## src/rtl/fc_layer_scheduler_if.sv

```systemverilog
// Purpose : bundles the control, memory-read and output-handshake signals of
//           fc_layer_scheduler into one interface.
// Ports   : start/busy/done control; feat_addr/feat_data and w_addr/w_data
//           memory reads (1-cycle latency); out_valid/out_ready/out_idx/out_data.
// Modports: slave = scheduler side, master = environment (memories + consumer).
interface fc_layer_scheduler_if #(
  parameter int BITWIDTH = 32,
  parameter int N_IN     = 10,
  parameter int N_OUT    = 10
);
  localparam int FA_W = (N_IN > 1) ? $clog2(N_IN) : 1;
  localparam int WA_W = (N_IN * N_OUT > 1) ? $clog2(N_IN * N_OUT) : 1;
  localparam int OI_W = (N_OUT > 1) ? $clog2(N_OUT) : 1;

  logic                start;
  logic                busy;
  logic                done;
  logic [FA_W-1:0]     feat_addr;
  logic [BITWIDTH-1:0] feat_data;
  logic [WA_W-1:0]     w_addr;
  logic [BITWIDTH-1:0] w_data;
  logic                out_valid;
  logic                out_ready;
  logic [OI_W-1:0]     out_idx;
  logic [BITWIDTH-1:0] out_data;

  modport slave (
    input  start, feat_data, w_data, out_ready,
    output busy, done, feat_addr, w_addr, out_valid, out_idx, out_data
  );

  modport master (
    output start, feat_data, w_data, out_ready,
    input  busy, done, feat_addr, w_addr, out_valid, out_idx, out_data
  );
endinterface

```

## src/rtl/fc_layer_scheduler.sv

```systemverilog
// Purpose : sequences a single MAC over out[i] = sum_j feat[j]*W[i][j], reading
//           features/weights from 1-cycle-latency memories, one row at a time.
// Latency : N_IN+2 cycles per row (N_IN issue, 1 drain, 1 emit); done pulses
//           N_OUT*(N_IN+2)+1 cycles after start with out_ready held high.
// Backpressure: EMIT holds out_valid/out_idx/out_data stable until out_ready.
// Ports   : clk, rst (synchronous, active high), bus (fc_layer_scheduler_if.slave).
// Macro   : FC_RELU_EN -- when defined, emitted values are clamped to zero if
//           negative; the accumulator itself is never clamped.
module fc_layer_scheduler #(
  parameter int BITWIDTH = 32,
  parameter int N_IN     = 10,
  parameter int N_OUT    = 10
) (
  input  logic                    clk,
  input  logic                    rst,
  fc_layer_scheduler_if.slave     bus
);
  localparam int FA_W = (N_IN > 1) ? $clog2(N_IN) : 1;
  localparam int WA_W = (N_IN * N_OUT > 1) ? $clog2(N_IN * N_OUT) : 1;
  localparam int OI_W = (N_OUT > 1) ? $clog2(N_OUT) : 1;

  localparam logic [FA_W-1:0] J_LAST = FA_W'(N_IN - 1);
  localparam logic [OI_W-1:0] I_LAST = OI_W'(N_OUT - 1);

  typedef enum logic [2:0] {
    S_IDLE,
    S_ISSUE,
    S_DRAIN,
    S_EMIT,
    S_DONE
  } state_t;

  state_t              state_q;
  logic                busy_q;
  logic                done_q;
  logic                out_valid_q;
  logic [FA_W-1:0]     feat_addr_q;  // doubles as the column counter j
  logic [WA_W-1:0]     w_addr_q;
  logic [OI_W-1:0]     out_idx_q;    // doubles as the row counter i
  logic [BITWIDTH-1:0] acc_q;
  logic [BITWIDTH-1:0] out_data_q;

  logic [BITWIDTH-1:0] prod_d;
  logic [BITWIDTH-1:0] acc_d;
  logic [BITWIDTH-1:0] emit_d;

  // Low BITWIDTH bits of the product are identical for signed and unsigned
  // operands, so plain unsigned arithmetic gives two's-complement wrap.
  assign prod_d = bus.feat_data * bus.w_data;
  assign acc_d  = acc_q + prod_d;

`ifdef FC_RELU_EN
  assign emit_d = acc_d[BITWIDTH-1] ? '0 : acc_d;
`else
  assign emit_d = acc_d;
`endif

  assign bus.busy      = busy_q;
  assign bus.done      = done_q;
  assign bus.out_valid = out_valid_q;
  assign bus.feat_addr = feat_addr_q;
  assign bus.w_addr    = w_addr_q;
  assign bus.out_idx   = out_idx_q;
  assign bus.out_data  = out_data_q;

  always_ff @(posedge clk) begin
    if (rst) begin
      state_q     <= S_IDLE;
      busy_q      <= 1'b0;
      done_q      <= 1'b0;
      out_valid_q <= 1'b0;
      feat_addr_q <= '0;
      w_addr_q    <= '0;
      out_idx_q   <= '0;
      acc_q       <= '0;
      out_data_q  <= '0;
    end else begin
      done_q <= 1'b0;
      case (state_q)
        S_IDLE: begin
          if (bus.start) begin
            state_q     <= S_ISSUE;
            busy_q      <= 1'b1;
            feat_addr_q <= '0;
            w_addr_q    <= '0;
            out_idx_q   <= '0;
            acc_q       <= '0;
          end
        end
        S_ISSUE: begin
          // Read data trails the address by one cycle, so the j=0 cycle has
          // nothing of this row to accumulate yet.
          if (feat_addr_q != '0) begin
            acc_q <= acc_d;
          end
          if (feat_addr_q == J_LAST) begin
            state_q <= S_DRAIN;
          end else begin
            feat_addr_q <= feat_addr_q + FA_W'(1);
            w_addr_q    <= w_addr_q + WA_W'(1);
          end
        end
        S_DRAIN: begin
          acc_q       <= acc_d;
          out_data_q  <= emit_d;
          out_valid_q <= 1'b1;
          state_q     <= S_EMIT;
        end
        S_EMIT: begin
          if (bus.out_ready) begin
            out_valid_q <= 1'b0;
            if (out_idx_q == I_LAST) begin
              state_q <= S_DONE;
              busy_q  <= 1'b0;
              done_q  <= 1'b1;
            end else begin
              // Weights are row-major, so the next row starts right after
              // the last address issued, which w_addr_q still holds.
              state_q     <= S_ISSUE;
              out_idx_q   <= out_idx_q + OI_W'(1);
              feat_addr_q <= '0;
              w_addr_q    <= w_addr_q + WA_W'(1);
              acc_q       <= '0;
            end
          end
        end
        S_DONE: begin
          state_q <= S_IDLE;
        end
        default: begin
          state_q <= S_IDLE;
        end
      endcase
    end
  end
endmodule
```

## src/flat_wrapper.sv

```systemverilog
// flat-port wrapper written by rule: the top's interface ports become plain ports
module fc_layer_scheduler_flat 
#(
  parameter int BITWIDTH = 32,
  parameter int N_IN     = 10,
  parameter int N_OUT    = 10
)
  (clk, rst, bus_start, bus_feat_data, bus_w_data, bus_out_ready, bus_busy, bus_done, bus_feat_addr, bus_w_addr, bus_out_valid, bus_out_idx, bus_out_data);
  fc_layer_scheduler_if #(.BITWIDTH(BITWIDTH), .N_IN(N_IN), .N_OUT(N_OUT)) bus_i ();
  input  logic clk;
  input  logic rst;
  input wire logic [$bits(bus_i.start)-1:0] bus_start;
  input wire logic [$bits(bus_i.feat_data)-1:0] bus_feat_data;
  input wire logic [$bits(bus_i.w_data)-1:0] bus_w_data;
  input wire logic [$bits(bus_i.out_ready)-1:0] bus_out_ready;
  output wire logic [$bits(bus_i.busy)-1:0] bus_busy;
  output wire logic [$bits(bus_i.done)-1:0] bus_done;
  output wire logic [$bits(bus_i.feat_addr)-1:0] bus_feat_addr;
  output wire logic [$bits(bus_i.w_addr)-1:0] bus_w_addr;
  output wire logic [$bits(bus_i.out_valid)-1:0] bus_out_valid;
  output wire logic [$bits(bus_i.out_idx)-1:0] bus_out_idx;
  output wire logic [$bits(bus_i.out_data)-1:0] bus_out_data;
  assign bus_i.start = bus_start;
  assign bus_i.feat_data = bus_feat_data;
  assign bus_i.w_data = bus_w_data;
  assign bus_i.out_ready = bus_out_ready;
  assign bus_busy = bus_i.busy;
  assign bus_done = bus_i.done;
  assign bus_feat_addr = bus_i.feat_addr;
  assign bus_w_addr = bus_i.w_addr;
  assign bus_out_valid = bus_i.out_valid;
  assign bus_out_idx = bus_i.out_idx;
  assign bus_out_data = bus_i.out_data;
  fc_layer_scheduler #(.BITWIDTH(BITWIDTH), .N_IN(N_IN), .N_OUT(N_OUT)) u_core (.clk(clk), .rst(rst), .bus(bus_i));
endmodule
```

## config.mk

```make
export PLATFORM = asap7
export DESIGN_NAME = fc_layer_scheduler_flat
export DESIGN_NICKNAME = d
export VERILOG_FILES = /design/src/rtl/fc_layer_scheduler_if.sv /design/src/rtl/fc_layer_scheduler.sv /design/src/flat_wrapper.sv
export SDC_FILE = /design/constraint.sdc
export NUM_CORES = 1
export LEC_CHECK = 0
export ABC_CLOCK_PERIOD_IN_PS = 640
export BUFFER_PORTS_ARGS = -buffer_cell BUFx2_ASAP7_75t_R
export CAP_MARGIN = 15
export CORE_MARGIN = 0.5
export CORE_UTILIZATION = 56
export CORNER = BC
export CTS_BUF_LIST = BUFx8_ASAP7_75t_R
export DETAILED_ROUTE_END_ITERATION = 12
export GPL_ROUTABILITY_DRIVEN = 1
export PLACE_DENSITY_LB_ADDON = 0.05
export SYNTH_ARGS = -nofsm -noshare
export SYNTH_HDL_FRONTEND = slang
export SYNTH_SLANG_ARGS = --single-unit
```

## constraint.sdc

```tcl
# times in ps, capacitances in fF
create_clock -name clk -period 640 [get_ports clk]
set_input_delay 32 -clock clk [delete_from_list [all_inputs] [get_ports clk]]
set_output_delay 32 -clock clk [all_outputs]
set_load 2 [all_outputs]
```

**After elaboration in Yosys (flattened, before gate mapping)**

Index checks and enable logic that the tools add are counted.

- Add/sub/neg operators: 4
- Multiply operators: 1
- Divide/modulo/power cells: 0
- Order comparisons: 0
- Equal/unequal tests: 12
- Shifts and indexed selects: 0
- Mux-type cells: 30
- Bitwise gates (word level): 2
- Reductions and logical operators: 13

Operator list:

| cell | number |
|---|---|
| 32-bit two-way mux | 4 |
| 32-bit case mux with 4 select lines | 1 |
| 32-bit adder | 1 |
| 32-bit by 32-bit multiplier with 32-bit output | 1 |
| 7-bit two-way mux | 4 |
| 4-bit two-way mux | 6 |
| 7-bit case mux with 3 select lines | 1 |
| 3-bit two-way mux | 4 |
| 3-bit case mux with 4 select lines | 1 |
| 4-bit case mux with 3 select lines | 1 |
| 5-bit AND reduction | 2 |
| 4-bit by 1-bit adder with 4-bit output, second input constant | 2 |
| 4-bit equality test, second input constant | 2 |
| 2-bit inequality test, second input constant | 4 |
| 4-bit case mux with 2 select lines | 1 |
| 4-bit AND reduction | 2 |
| 4-bit nonzero test | 2 |
| 7-bit by 1-bit adder with 7-bit output, second input constant | 1 |
| 3-bit by 2-bit equality test with 1-bit output, second input constant | 2 |
| 2-bit by 1-bit inequality test with 1-bit output, second input constant | 3 |
| 1-bit two-way mux | 5 |
| 1-bit case mux with 2 select lines | 2 |
| 2-bit nonzero test | 2 |
| 3-bit by 1-bit equality test with 1-bit output, second input constant | 1 |
| other kinds (6) | 7 |

- Bits in registers: 85
- Latch bits: 0
- Memory bits (writable): 0
- Bits in read-only memories: 0
- Input bits: 68
- Logic and storage cells: 71
- Memories kept: 0

**Logic depth before layout (Yosys ltp)**

Gate-level depths: netlist of run 1.

- Depth in word-level cells: 4
- Gate-level depth with buffers: 32
- Mapped depth without buffers: 27

**Least setup slack after synthesis of run 1**

Ideal clock, no wire load.

- Kind: input to register
- Start: input bus_feat_data[0]
- End: register u_core.out_data_q[31], in the netlist u_core.bus.out_data[31]
- Library setup time: 15.2 ps
- Arrival: 702.0 ps
- Required time: 624.8 ps
- Setup slack: -77.2 ps
- Stages: 28
- Buffers on the path: 5
- Cells stage by stage: BUFx3 > BUFx2 > BUFx2 > BUFx2 > BUFx2 > AND2x2 > FAx1 > INVx1 > FAx1 > INVx1 > FAx1 > FAx1 > FAx1 > FAx1 > INVx1 > FAx1 > INVx1 > FAx1 > XNOR2x2 > XNOR2x2 > XNOR2x2 > XNOR2x2 > XNOR2x2 > XNOR2x2 > XNOR2x2 > XNOR2x1 > OA21x2 > NOR2x1

- Longest elaborated chain between the ends: 2

RTL lines:

| element | line | RTL |
|---|---|---|
| start, declared | flat_wrapper.sv:13 | `input wire logic [$bits(bus_i.feat_data)-1:0] bus_feat_data;` |
| 32-bit by 32-bit multiplier with 32-bit output | fc_layer_scheduler.sv:49 | `assign prod_d = bus.feat_data * bus.w_data;` |
| 32-bit adder | fc_layer_scheduler.sv:50 | `assign acc_d = acc_q + prod_d;` |
| end signal, assigned | fc_layer_scheduler.sv:105 | `out_data_q <= emit_d;` |
| end, declared | fc_layer_scheduler.sv:41 | `logic [BITWIDTH-1:0] out_data_q;` |

Every way passes these cells.
A chain may end at the register's enable or synchronous reset.

**Worst setup path in the final report of run 1**

- Start: input bus_w_data[5]
- End: register u_core.out_data_q[31], in the netlist u_core.bus.out_data[31]

- Longest elaborated chain between the ends: 2

RTL lines:

| element | line | RTL |
|---|---|---|
| start, declared | flat_wrapper.sv:14 | `input wire logic [$bits(bus_i.w_data)-1:0] bus_w_data;` |
| 32-bit by 32-bit multiplier with 32-bit output | fc_layer_scheduler.sv:49 |  |
| 32-bit adder | fc_layer_scheduler.sv:50 |  |

Every way passes these cells.

==> results.cfg, run 1 <==
[route]
ant_nets = 0
drt_pass1_iterations = 4
drc_errors = 0
vias = 20300
vias_per_cell = 6.58
drt-initial-drc-count = 398
wl_microns = 6640
wire_per_inst_microns = 2.15

[cells_and_area]
fin_util_pct = 66.0
fin_area_sq_um = 332
n_antenna_cell = 0
fillers = 2899
fin_nets = 3414
areaGrowthSynthToFinish_pct = 16.7
seqCellArea_sq_um = 24.8
post_route_cells_drive_above_1_share_pct = 48.2
multi_input_area_sq_um = 224

[timing]
grt_setup_unrepaired = yes
worst_slew_pin_slew_ps = 240
fmax_ghz = 1.53
setup_violations = 2
hold_violations = 0
skew_ps = 4.82
slew_headroom_pct = 25.0
hold_slack_ps = 9.72
fin_crit_sh_pct = 102
min_period_ps = 656
setup_slack_ps = -15.6
drv_slew = 0

[grt]
gr-usage-all-layers_pct = 15.1
grt_pass1_vias = 20400
grt_max_degree = 61
grt.overflow.total = 0
grt_pass1_wl_microns = 10600

[synthesis]
postSynth.asyncResetShare_pct = 0
synth.top_cell.area_share_pct = 30.7
ys_types = 36
netlist_area_sq_um = 284
ys_ff_latch = 85
synth-seq-area-share_pct = 8.71
avgSynthCellArea_sq_um = 0.112
synth_common_cells = 651 x INVx1, 494 x AND2x2, 428 x FAx1, 152 x NAND2x1, 140 x XNOR2x2
yosys.area.top_type = FAx1
synth_area_leaders = FAx1 31%, AND2x2 15%, INVx1 10%, DFFHQNx1 8.7%, XNOR2x2 7.9%
syn-instance-count = 2542
synth-main-ff-cell = DFFHQNx1
syn_nets = 3038
synth.most_common_cell = INVx1
yosysWarnings = 1

[status]
violations = setup timing
status = complete, but fails checks

[setup_path]
worstPathArrival_ps = 688
crit_path_start = bus_w_data[5]
startpoint_type = primary input
worst-path-max-fanout = 21
critPathCaptureType = flop
critPathRequiredTime_ps = 672
critPathKind = in -> reg
r2r_start = u_core.acc_q[23]$_SDFFE_PP0P_

[min_path]
hold_class = in -> reg
hold_start = bus_out_ready

[floorplan]
num_io_pins = 118
initial_utilization_pct = 56.5
row_count = 83
die_h_microns = 23.5
core_area_sq_um = 503
die_area_sq_um = 554
chipWidth_microns = 23.5

[cts]
cts_max_path_buffers = 2
clk_pin_slew_ps = 16
htreeDepth = 3
cts_tree = done
cts_inserted_buffers = 9
cts_root_buf = BUFx8
insertion_delay_ps = 45
cts_sinks = 85

[placement]
dp_hpwl_microns = 5840
dpl_cell_area_sq_um = 319
io_buffers = 117
dp_slack_ps = -85.5
gp_congestion = 0.603

[run]
cap_viol_max_count = 0
[timing repair]
item	in CTS	in global routing
resized for setup	60	62
gates cloned	2	2
endpoints found under the setup margin	17	30
pin swaps	76	149
setup buffers	22	38
hold buffers	1	0
endpoints found under the hold margin	1	0
[sequential cells by signal, indices dropped and copies added (netlist names)]
signal                cells
u_core.acc_q             32
u_core.bus.out_data      32
u_core.bus.w_addr         7
u_core.bus.feat_addr      4
u_core.bus.out_idx        4
u_core.state_q            3
u_core.bus.busy           1
u_core.bus.done           1
u_core.bus.out_valid      1
[metrics by stage]
| step | std cells | setup TNS [ps] |
|---|---|---|
| final | 3089 | -30.9 |
| after global routing | 3089 | -349 |
| after CTS | 3051 | -33.2 |
| after detailed placement | 3011 | -1695 |
| after global placement | 3011 | -1580 |
| after floorplan | 2542 | -307 |
[final timing paths]
kind         cells past startpoint  slack, ps                              endpoint
max reg2reg                     25        -15  u_core.bus.out_data[31]$_SDFFE_PP0P_
max                             22        -16  u_core.bus.out_data[31]$_SDFFE_PP0P_
min reg2reg                      1         38         u_core.acc_q[31]$_SDFFE_PP0P_
min                              3         10            u_core.bus.done$_SDFF_PP0_
[per-layer routing]
layer	track usage [%]	wire, microns	share of wire [%]	vias up
M7	0	0	0	-
M6	0	0	0	0
M5	2.30	129	1.9	0
M4	2.11	562	8.5	119
M3	35.4	3820	58	1100
M2	32.8	2130	32	12000
M1	-	-	-	7122
[final cells by class]
type | instances | share of cell area (%)
multi-input cells | 1677 | 67.4
repair buffers | 494 | 14.3
clock inverters | 5 | 0.277
flip-flops and latches | 85 | 7.46
inverters | 651 | 8.58
well taps | 166 | 1.46
clock buffers | 11 | 0.580
[worst max-delay path, cell delays in order]
cell and delay (ps):
BUFx3 18, AND2x4 27, FAx1 41, FAx1 57
FAx1 58, FAx1 54, FAx1 53, FAx1 40
INVx1 16, FAx1 33, INVx1 15, FAx1 19
XNOR2x2 29, XNOR2x2 21, XNOR2x2 25, XNOR2x2 21
XNOR2x2 25, XNOR2x2 20, XNOR2x2 26, XNOR2x1 16
OA21x2 18, NOR2x1 7
[kinds of logic (layout without fill, tap and decap cells)]
| logic type | after synthesis | count (layout) | share of synthesized area [%] |
|---|---|---|---|
| simple gates | 802 | 802 | 24.9 |
| buf+inv | 780 | 1161 | 13.4 |
| fa+ha+maj | 475 | 475 | 32.9 |
| xor+xnor | 242 | 242 | 13.7 |
| compound gates | 158 | 158 | 6.45 |
| flops | 85 | 85 | 8.71 |
[cells in the final DEF (no fill, tap or decap), types with 2 or more instances in the layout]
cell | netlist | layout
AND4x1 | 7 | 7
OA31x2 | 2 | 2
OR4x1 | 11 | 11
BUFx2 | 125 | 95
OA211x2 | 31 | 31
BUFx8 | 0 | 11
BUFx6f | 1 | 55
NAND2x2 | 1 | 18
AO22x1 | 2 | 2
AND2x2 | 494 | 480
INVx3 | 0 | 2
AO21x1 | 30 | 30
XNOR2x2 | 140 | 140
AND2x4 | 2 | 16
BUFx3 | 2 | 324
OA22x2 | 4 | 4
XNOR2x1 | 10 | 10
MAJx2 | 47 | 47
OR2x2 | 30 | 30
BUFx4f | 0 | 7
AND5x1 | 3 | 2
INVx1 | 651 | 649
OAI21x1 | 7 | 7
NOR2x1 | 41 | 40
BUFx12f | 0 | 12
INVx2 | 0 | 2
XOR2x2 | 89 | 89
NAND2x1 | 152 | 135
XOR2x1 | 3 | 3
OR3x1 | 30 | 30
OAI22x1 | 31 | 31
AO32x1 | 3 | 3
FAx1 | 428 | 428
AND3x1 | 30 | 29
OA21x2 | 35 | 35
DFFHQNx1 | 85 | 85
AOI21x1 | 11 | 11
Power of run 1 is left out: the tool's default activity adds up to more than one toggle a clock period on the data nets, which glitch-free logic cannot reach.
==> run 2: changes to the inputs <==
--- a/config.mk
+++ b/config.mk
@@ -8,13 +8,14 @@
 export ABC_CLOCK_PERIOD_IN_PS = 640
 export BUFFER_PORTS_ARGS = -buffer_cell BUFx2_ASAP7_75t_R
 export CAP_MARGIN = 15
+export CORE_ASPECT_RATIO = 1.4
 export CORE_MARGIN = 0.5
 export CORE_UTILIZATION = 56
 export CORNER = BC
 export CTS_BUF_LIST = BUFx8_ASAP7_75t_R
 export DETAILED_ROUTE_END_ITERATION = 12
 export GPL_ROUTABILITY_DRIVEN = 1
-export PLACE_DENSITY_LB_ADDON = 0.05
+export PLACE_DENSITY = 0.76
 export SYNTH_ARGS = -nofsm -noshare
 export SYNTH_HDL_FRONTEND = slang
 export SYNTH_SLANG_ARGS = --single-unit
==> run 2 against run 1 <==
The run still ends with setup timing unresolved. Non-clock buffer count shrank 27. Final area shrank 1.0%. Sequential share of layout area increased by 0.079 points. Global-route usage shrank 0.16 points. Utilization shrank 0.45 points. Clock skew shrank 1.5 ps. Fmax increased by 0.23%. Critical endpoint unchanged. Largest cell class unchanged.
==> results.cfg, run 2 (synthesized netlist as in run 1, its figures left out) <==
[status]
status = complete, but fails checks
violations = setup timing

[route]
wl_microns = 6640
drc_errors = 0
drt-m2-wl_microns = 1810
drt-initial-drc-count = 340
vias = 20600
dr_wl_m3_microns = 3830
dr_wl_m4_microns = 759
vias_per_cell = 6.66
wire_per_inst_microns = 2.15
ant_nets = 0
drt_pass1_iterations = 5

[floorplan]
die_area_sq_um = 555
core_area_sq_um = 502
num_io_pins = 118
row_count = 98
initial_utilization_pct = 56.7
chipWidth_microns = 20.0
die_h_microns = 27.7

[cells_and_area]
mostFrequentLayoutCells = 649 x INVx1, 479 x AND2x2, 428 x FAx1, 308 x BUFx3, 140 x XNOR2x2
areaGrowthSynthToFinish_pct = 15.5
fin_util_pct = 65.5
n_antenna_cell = 0
post_route_cells_drive_above_1_share_pct = 47.5
finalNonFillerCells = 3091
fillers = 2427
fin_nets = 3387
fin_area_sq_um = 329
mostFrequentLayoutCell = INVx1

[setup_path]
cp_num_cells = 22
cp_slowest_cell = FAx1
slowest_delay_ps = 59
critPathCaptureType = flop
critPathRequiredTime_ps = 672
crit_buf_inv = 3
startpoint_type = primary input
critPathKind = in -> reg
worstPathArrival_ps = 686
crit_chain = BUFx3 > AND2x4 > FAx1 > FAx1 > FAx1 > FAx1 > FAx1 > FAx1 > INVx1 > FAx1 > INVx1 > FAx1 > XNOR2x2 > XNOR2x2 > XNOR2x2 > XNOR2x2 > XNOR2x2 > XNOR2x2 > XNOR2x2 > XNOR2x1 > OA21x2 > NOR2x1
cp_top_family = adder cells
crit_top_cell = FAx1
reg2reg_depth = 25
worst-path-max-fanout = 13

[timing]
min_period_ps = 654
slew_headroom_pct = 21.3
grt_setup_unrepaired = yes
setup_slack_ps = -14.1
worst_slew_pin_slew_ps = 252
setup_violations = 7
fin_crit_sh_pct = 102
hold_violations = 0
fmax_ghz = 1.53
skew_ps = 3.36
drv_slew = 0

[placement]
dp_slack_ps = -75.5
gp_congestion = 0.634
dpl_cell_area_sq_um = 318
dp_hpwl_microns = 5770
dp_cells = 3027
io_buffers = 117

[grt]
grt_pass1_wl_microns = 10600
use_m3_pct = 35.7
gr-usage-m4_pct = 2.54
grt_max_degree = 58
gr-usage-all-layers_pct = 14.9
grt_pass1_vias = 21200
grt.overflow.total = 0
m2_usage_pct = 30.1
top_usage_layer = M3

[cts]
cts_max_path_buffers = 2
clk_pin_slew_ps = 15
htreeDepth = 3
insertion_delay_ps = 44
cts_sinks = 85
cts_inserted_buffers = 9
cts_tree = done
cts_root_buf = BUFx8

[min_path]
hold_class = in -> reg
holdPathStages = 3

[run]
cap_viol_max_count = 0
run 2: cell types whose count changed in the layout (fill, tap and decap cells not counted), moves of 2 or more:
cell     before  now
BUFx3       324  308
BUFx12f      12    3
BUFx4f        7   11
BUFx6f       55   52
NAND2x1     135  138
NAND2x2      18   15
BUFx2        95   93
INVx3         2    0
INVx4         0    2
run 2: path summary, 6_finish.rpt:
path                            startpoint                                    to  slack (ps)
min reg2reg  u_core.acc_q[30]$_SDFFE_PP0P_         u_core.acc_q[30]$_SDFFE_PP0P_          41
min                          bus_out_ready            u_core.bus.done$_SDFF_PP0_          12
max                          bus_w_data[5]  u_core.bus.out_data[31]$_SDFFE_PP0P_         -14
max reg2reg  u_core.acc_q[23]$_SDFFE_PP0P_  u_core.bus.out_data[31]$_SDFFE_PP0P_         -10
run 2: final cells by class:
class | count | area [sq um] | area share (%)
clock buffers | 10 | 1.75 | 0.533
clock inverters | 5 | 0.948 | 0.288
inverters | 651 | 28.5 | 8.68
multi-input cells | 1677 | 223 | 68.0
flip-flops and latches | 85 | 24.8 | 7.54
well taps | 196 | 5.72 | 1.74
repair buffers | 467 | 43.4 | 13.2
run 2: worst register-to-register path, delay by kind of cell (launching register included):
| family | cells | stage delay [ps] |
|---|---|---|
| buf+inv | 6 | 88 |
| simple gates | 2 | 32 |
| xor+xnor | 1 | 17 |
| fa+ha+maj | 13 | 408 |
| flops | 1 | 45 |
| compound gates | 3 | 51 |
run 2: routing by layer:
| layer | vias to the layer above | share of wire [%] |
|---|---|---|
| M1 | 7066 | - |
| M2 | 11900 | 27 |
| M3 | 1457 | 58 |
| M4 | 179 | 11 |
| M5 | 2 | 3.6 |
| M6 | 0 | 0 |
| M7 | - | 0 |
run 2: repair_timing:
item                                    4_1_cts  5_1_grt
hold buffers                                  1        0
pin swaps                                    19      107
setup buffers                                 9       42
endpoints found under the setup margin       13       27
endpoints found under the hold margin         1        0
resized for setup                            30       67
run 2: through the flow:
step	hold WS [ps]	TNS [ps]
finish	12.4	-37.4
global route	10.9	-349
CTS	10.2	-12.1
detailed placement	40.8	-1461
global placement	40.5	-1271
floorplan	31.5	-307
Power of run 2 is left out for the same reason.
==> run 3: changes to the inputs <==
--- a/config.mk
+++ b/config.mk
@@ -15,6 +15,7 @@
 export CTS_BUF_LIST = BUFx8_ASAP7_75t_R
 export DETAILED_ROUTE_END_ITERATION = 12
 export GPL_ROUTABILITY_DRIVEN = 1
+export GPL_TIMING_DRIVEN = 0
 export PLACE_DENSITY = 0.76
 export SYNTH_ARGS = -nofsm -noshare
 export SYNTH_HDL_FRONTEND = slang
==> run 3 against run 2 <==
The run still ends with setup timing unresolved. Setup slack got worse by 23 ps. Critical path depth rose by 3. Sequential share of layout area rose by 0.099 points. Via count rose by 0.50%. Critical path type unchanged.
==> results.cfg, run 3 (synthesized netlist as in run 1, its figures left out) <==
[status]
status = complete, but fails checks
violations = setup timing

[grt]
grt.overflow.total = 0
grt_pass1_vias = 20900
gr-usage-all-layers_pct = 16.5
grt_pass1_wl_microns = 11300
grt_max_degree = 29

[timing]
hold_violations = 0
grt_setup_unrepaired = yes
fmax_ghz = 1.48
slew_headroom_pct = 69.2
hold_slack_ps = 13.8
setup_violations = 22
worst_slew_pin_slew_ps = 98.5
skew_ps = 3.60
drv_slew = 0
min_period_ps = 677
setup_slack_ps = -36.9
fin_crit_sh_pct = 106

[cts]
cts_sinks = 85
cts_max_path_buffers = 2
htreeDepth = 3
cts_root_buf = BUFx8
insertion_delay_ps = 43
clk_pin_slew_ps = 14
cts_tree = done
cts_inserted_buffers = 9

[route]
drt-m2-wl_microns = 1930
wire_per_inst_microns = 2.49
wl_microns = 7490
vias_per_cell = 6.86
drt_pass1_iterations = 4
drc_errors = 0
ant_nets = 0
drt-initial-drc-count = 431
dr_wl_m4_microns = 935
dr_wl_m3_microns = 4150
vias = 20700

[placement]
io_buffers = 100
gp_congestion = 0.662
dpl_cell_area_sq_um = 302
dp_hpwl_microns = 6210

[floorplan]
num_io_pins = 118
row_count = 98
initial_utilization_pct = 56.7
chipWidth_microns = 20.0
die_h_microns = 27.7
core_area_sq_um = 502
die_area_sq_um = 555

[cells_and_area]
fin_nets = 3308
fin_area_sq_um = 324
fin_util_pct = 64.7
areaGrowthSynthToFinish_pct = 14.0
fillers = 2568
mostFrequentLayoutCells = 650 x INVx1, 480 x AND2x2, 428 x FAx1, 177 x BUFx3, 140 x XNOR2x2
n_antenna_cell = 0
mostFrequentLayoutCell = INVx1
post_route_cells_drive_above_1_share_pct = 46.3

[setup_path]
r2r_setup_slack_ps = -34
crit_path_start = bus_feat_data[2]
reg2reg_to = u_core.bus.out_data[31]$_SDFFE_PP0P_
critPathCaptureType = flop
reg2reg_depth = 25
startpoint_type = primary input
critical_path.endpoint = u_core.bus.out_data[31]$_SDFFE_PP0P_
worst-path-max-fanout = 10
critPathKind = in -> reg
r2r_start = u_core.acc_q[23]$_SDFFE_PP0P_
critPathRequiredTime_ps = 674
worstPathArrival_ps = 711

[run]
cap_viol_max_count = 0

[min_path]
hold_class = in -> reg
## run 3: final cells by class
cell class | instances | area (sq um) | share of cell area (%)
buffer | 117 | 15.2 | 4.70
clock buffer | 10 | 1.75 | 0.539
clock inverter | 6 | 0.569 | 0.175
inverter | 651 | 28.5 | 8.79
multi-input combinational | 1677 | 224 | 69.0
sequential | 85 | 24.8 | 7.64
tap | 196 | 5.72 | 1.76
timing repair buffer | 271 | 23.9 | 7.38
## run 3: per-layer routing
layer,part of all wire [%],vias up,track usage [%]
M5,6.1,2,5.76
M2,26,11800,32.0
M4,12,255,3.34
M3,55,1663,38.6
M6,0,2,0.0114
M7,0.19,-,0.282
M1,-,6910,-
## run 3: metrics by stage
stage / std cells / setup WS (ps) / setup TNS [ps]
floorplan: 2542 / -23.5 / -307
global placement: 2838 / -130 / -3413
detailed placement: 2838 / -137 / -3779
CTS: 2934 / -29.0 / -195
global route: 3013 / -51.7 / -708
finish: 3013 / -36.9 / -309
## run 3: worst min-delay path by stage
| stage | startpoint | cells after the start | to | slack, ps |
|---|---|---|---|---|
| 4_1_cts | bus_out_ready | 3 | u_core.bus.done$_SDFF_PP0_ | 11 |
| 3_5_place_dp | u_core.acc_q[31]$_SDFFE_PP0P_ | 1 | u_core.acc_q[31]$_SDFFE_PP0P_ | 40 |
| 2_1_floorplan | bus_out_ready | 1 | u_core.bus.done$_SDFF_PP0_ | 31 |
| 6_report | bus_out_ready | 3 | u_core.bus.done$_SDFF_PP0_ | 14 |
| 5_1_grt | bus_out_ready | 3 | u_core.bus.done$_SDFF_PP0_ | 13 |
| 3_3_place_gp | u_core.acc_q[31]$_SDFFE_PP0P_ | 1 | u_core.acc_q[31]$_SDFFE_PP0P_ | 39 |
## run 3: worst max-delay path, cell delays in order
cell and delay, ps:
BUFx2 19, BUFx6f 18, BUFx6f 15, BUFx6f 19, NAND2x2 13, FAx1 42, XOR2x2 33, FAx1 50
FAx1 61, FAx1 56, FAx1 44, INVx1 18, FAx1 31, INVx1 14, FAx1 20, XNOR2x2 31
XNOR2x2 21, XNOR2x2 25, XNOR2x2 21, XNOR2x2 25, XNOR2x2 20, XNOR2x2 27, XNOR2x1 18, OA21x2 19
NOR2x1 7
## run 3: what timing repair did
| action | in CTS | in global routing |
|---|---|---|
| setup endpoints to repair | 34 | 26 |
| pin swaps | 98 | 116 |
| hold buffers | 1 | 0 |
| gates resized for setup | 110 | 53 |
| hold endpoints to repair | 1 | 0 |
| gates cloned | 2 | 0 |
| setup buffers | 89 | 79 |
Power of run 3 is left out for the same reason.
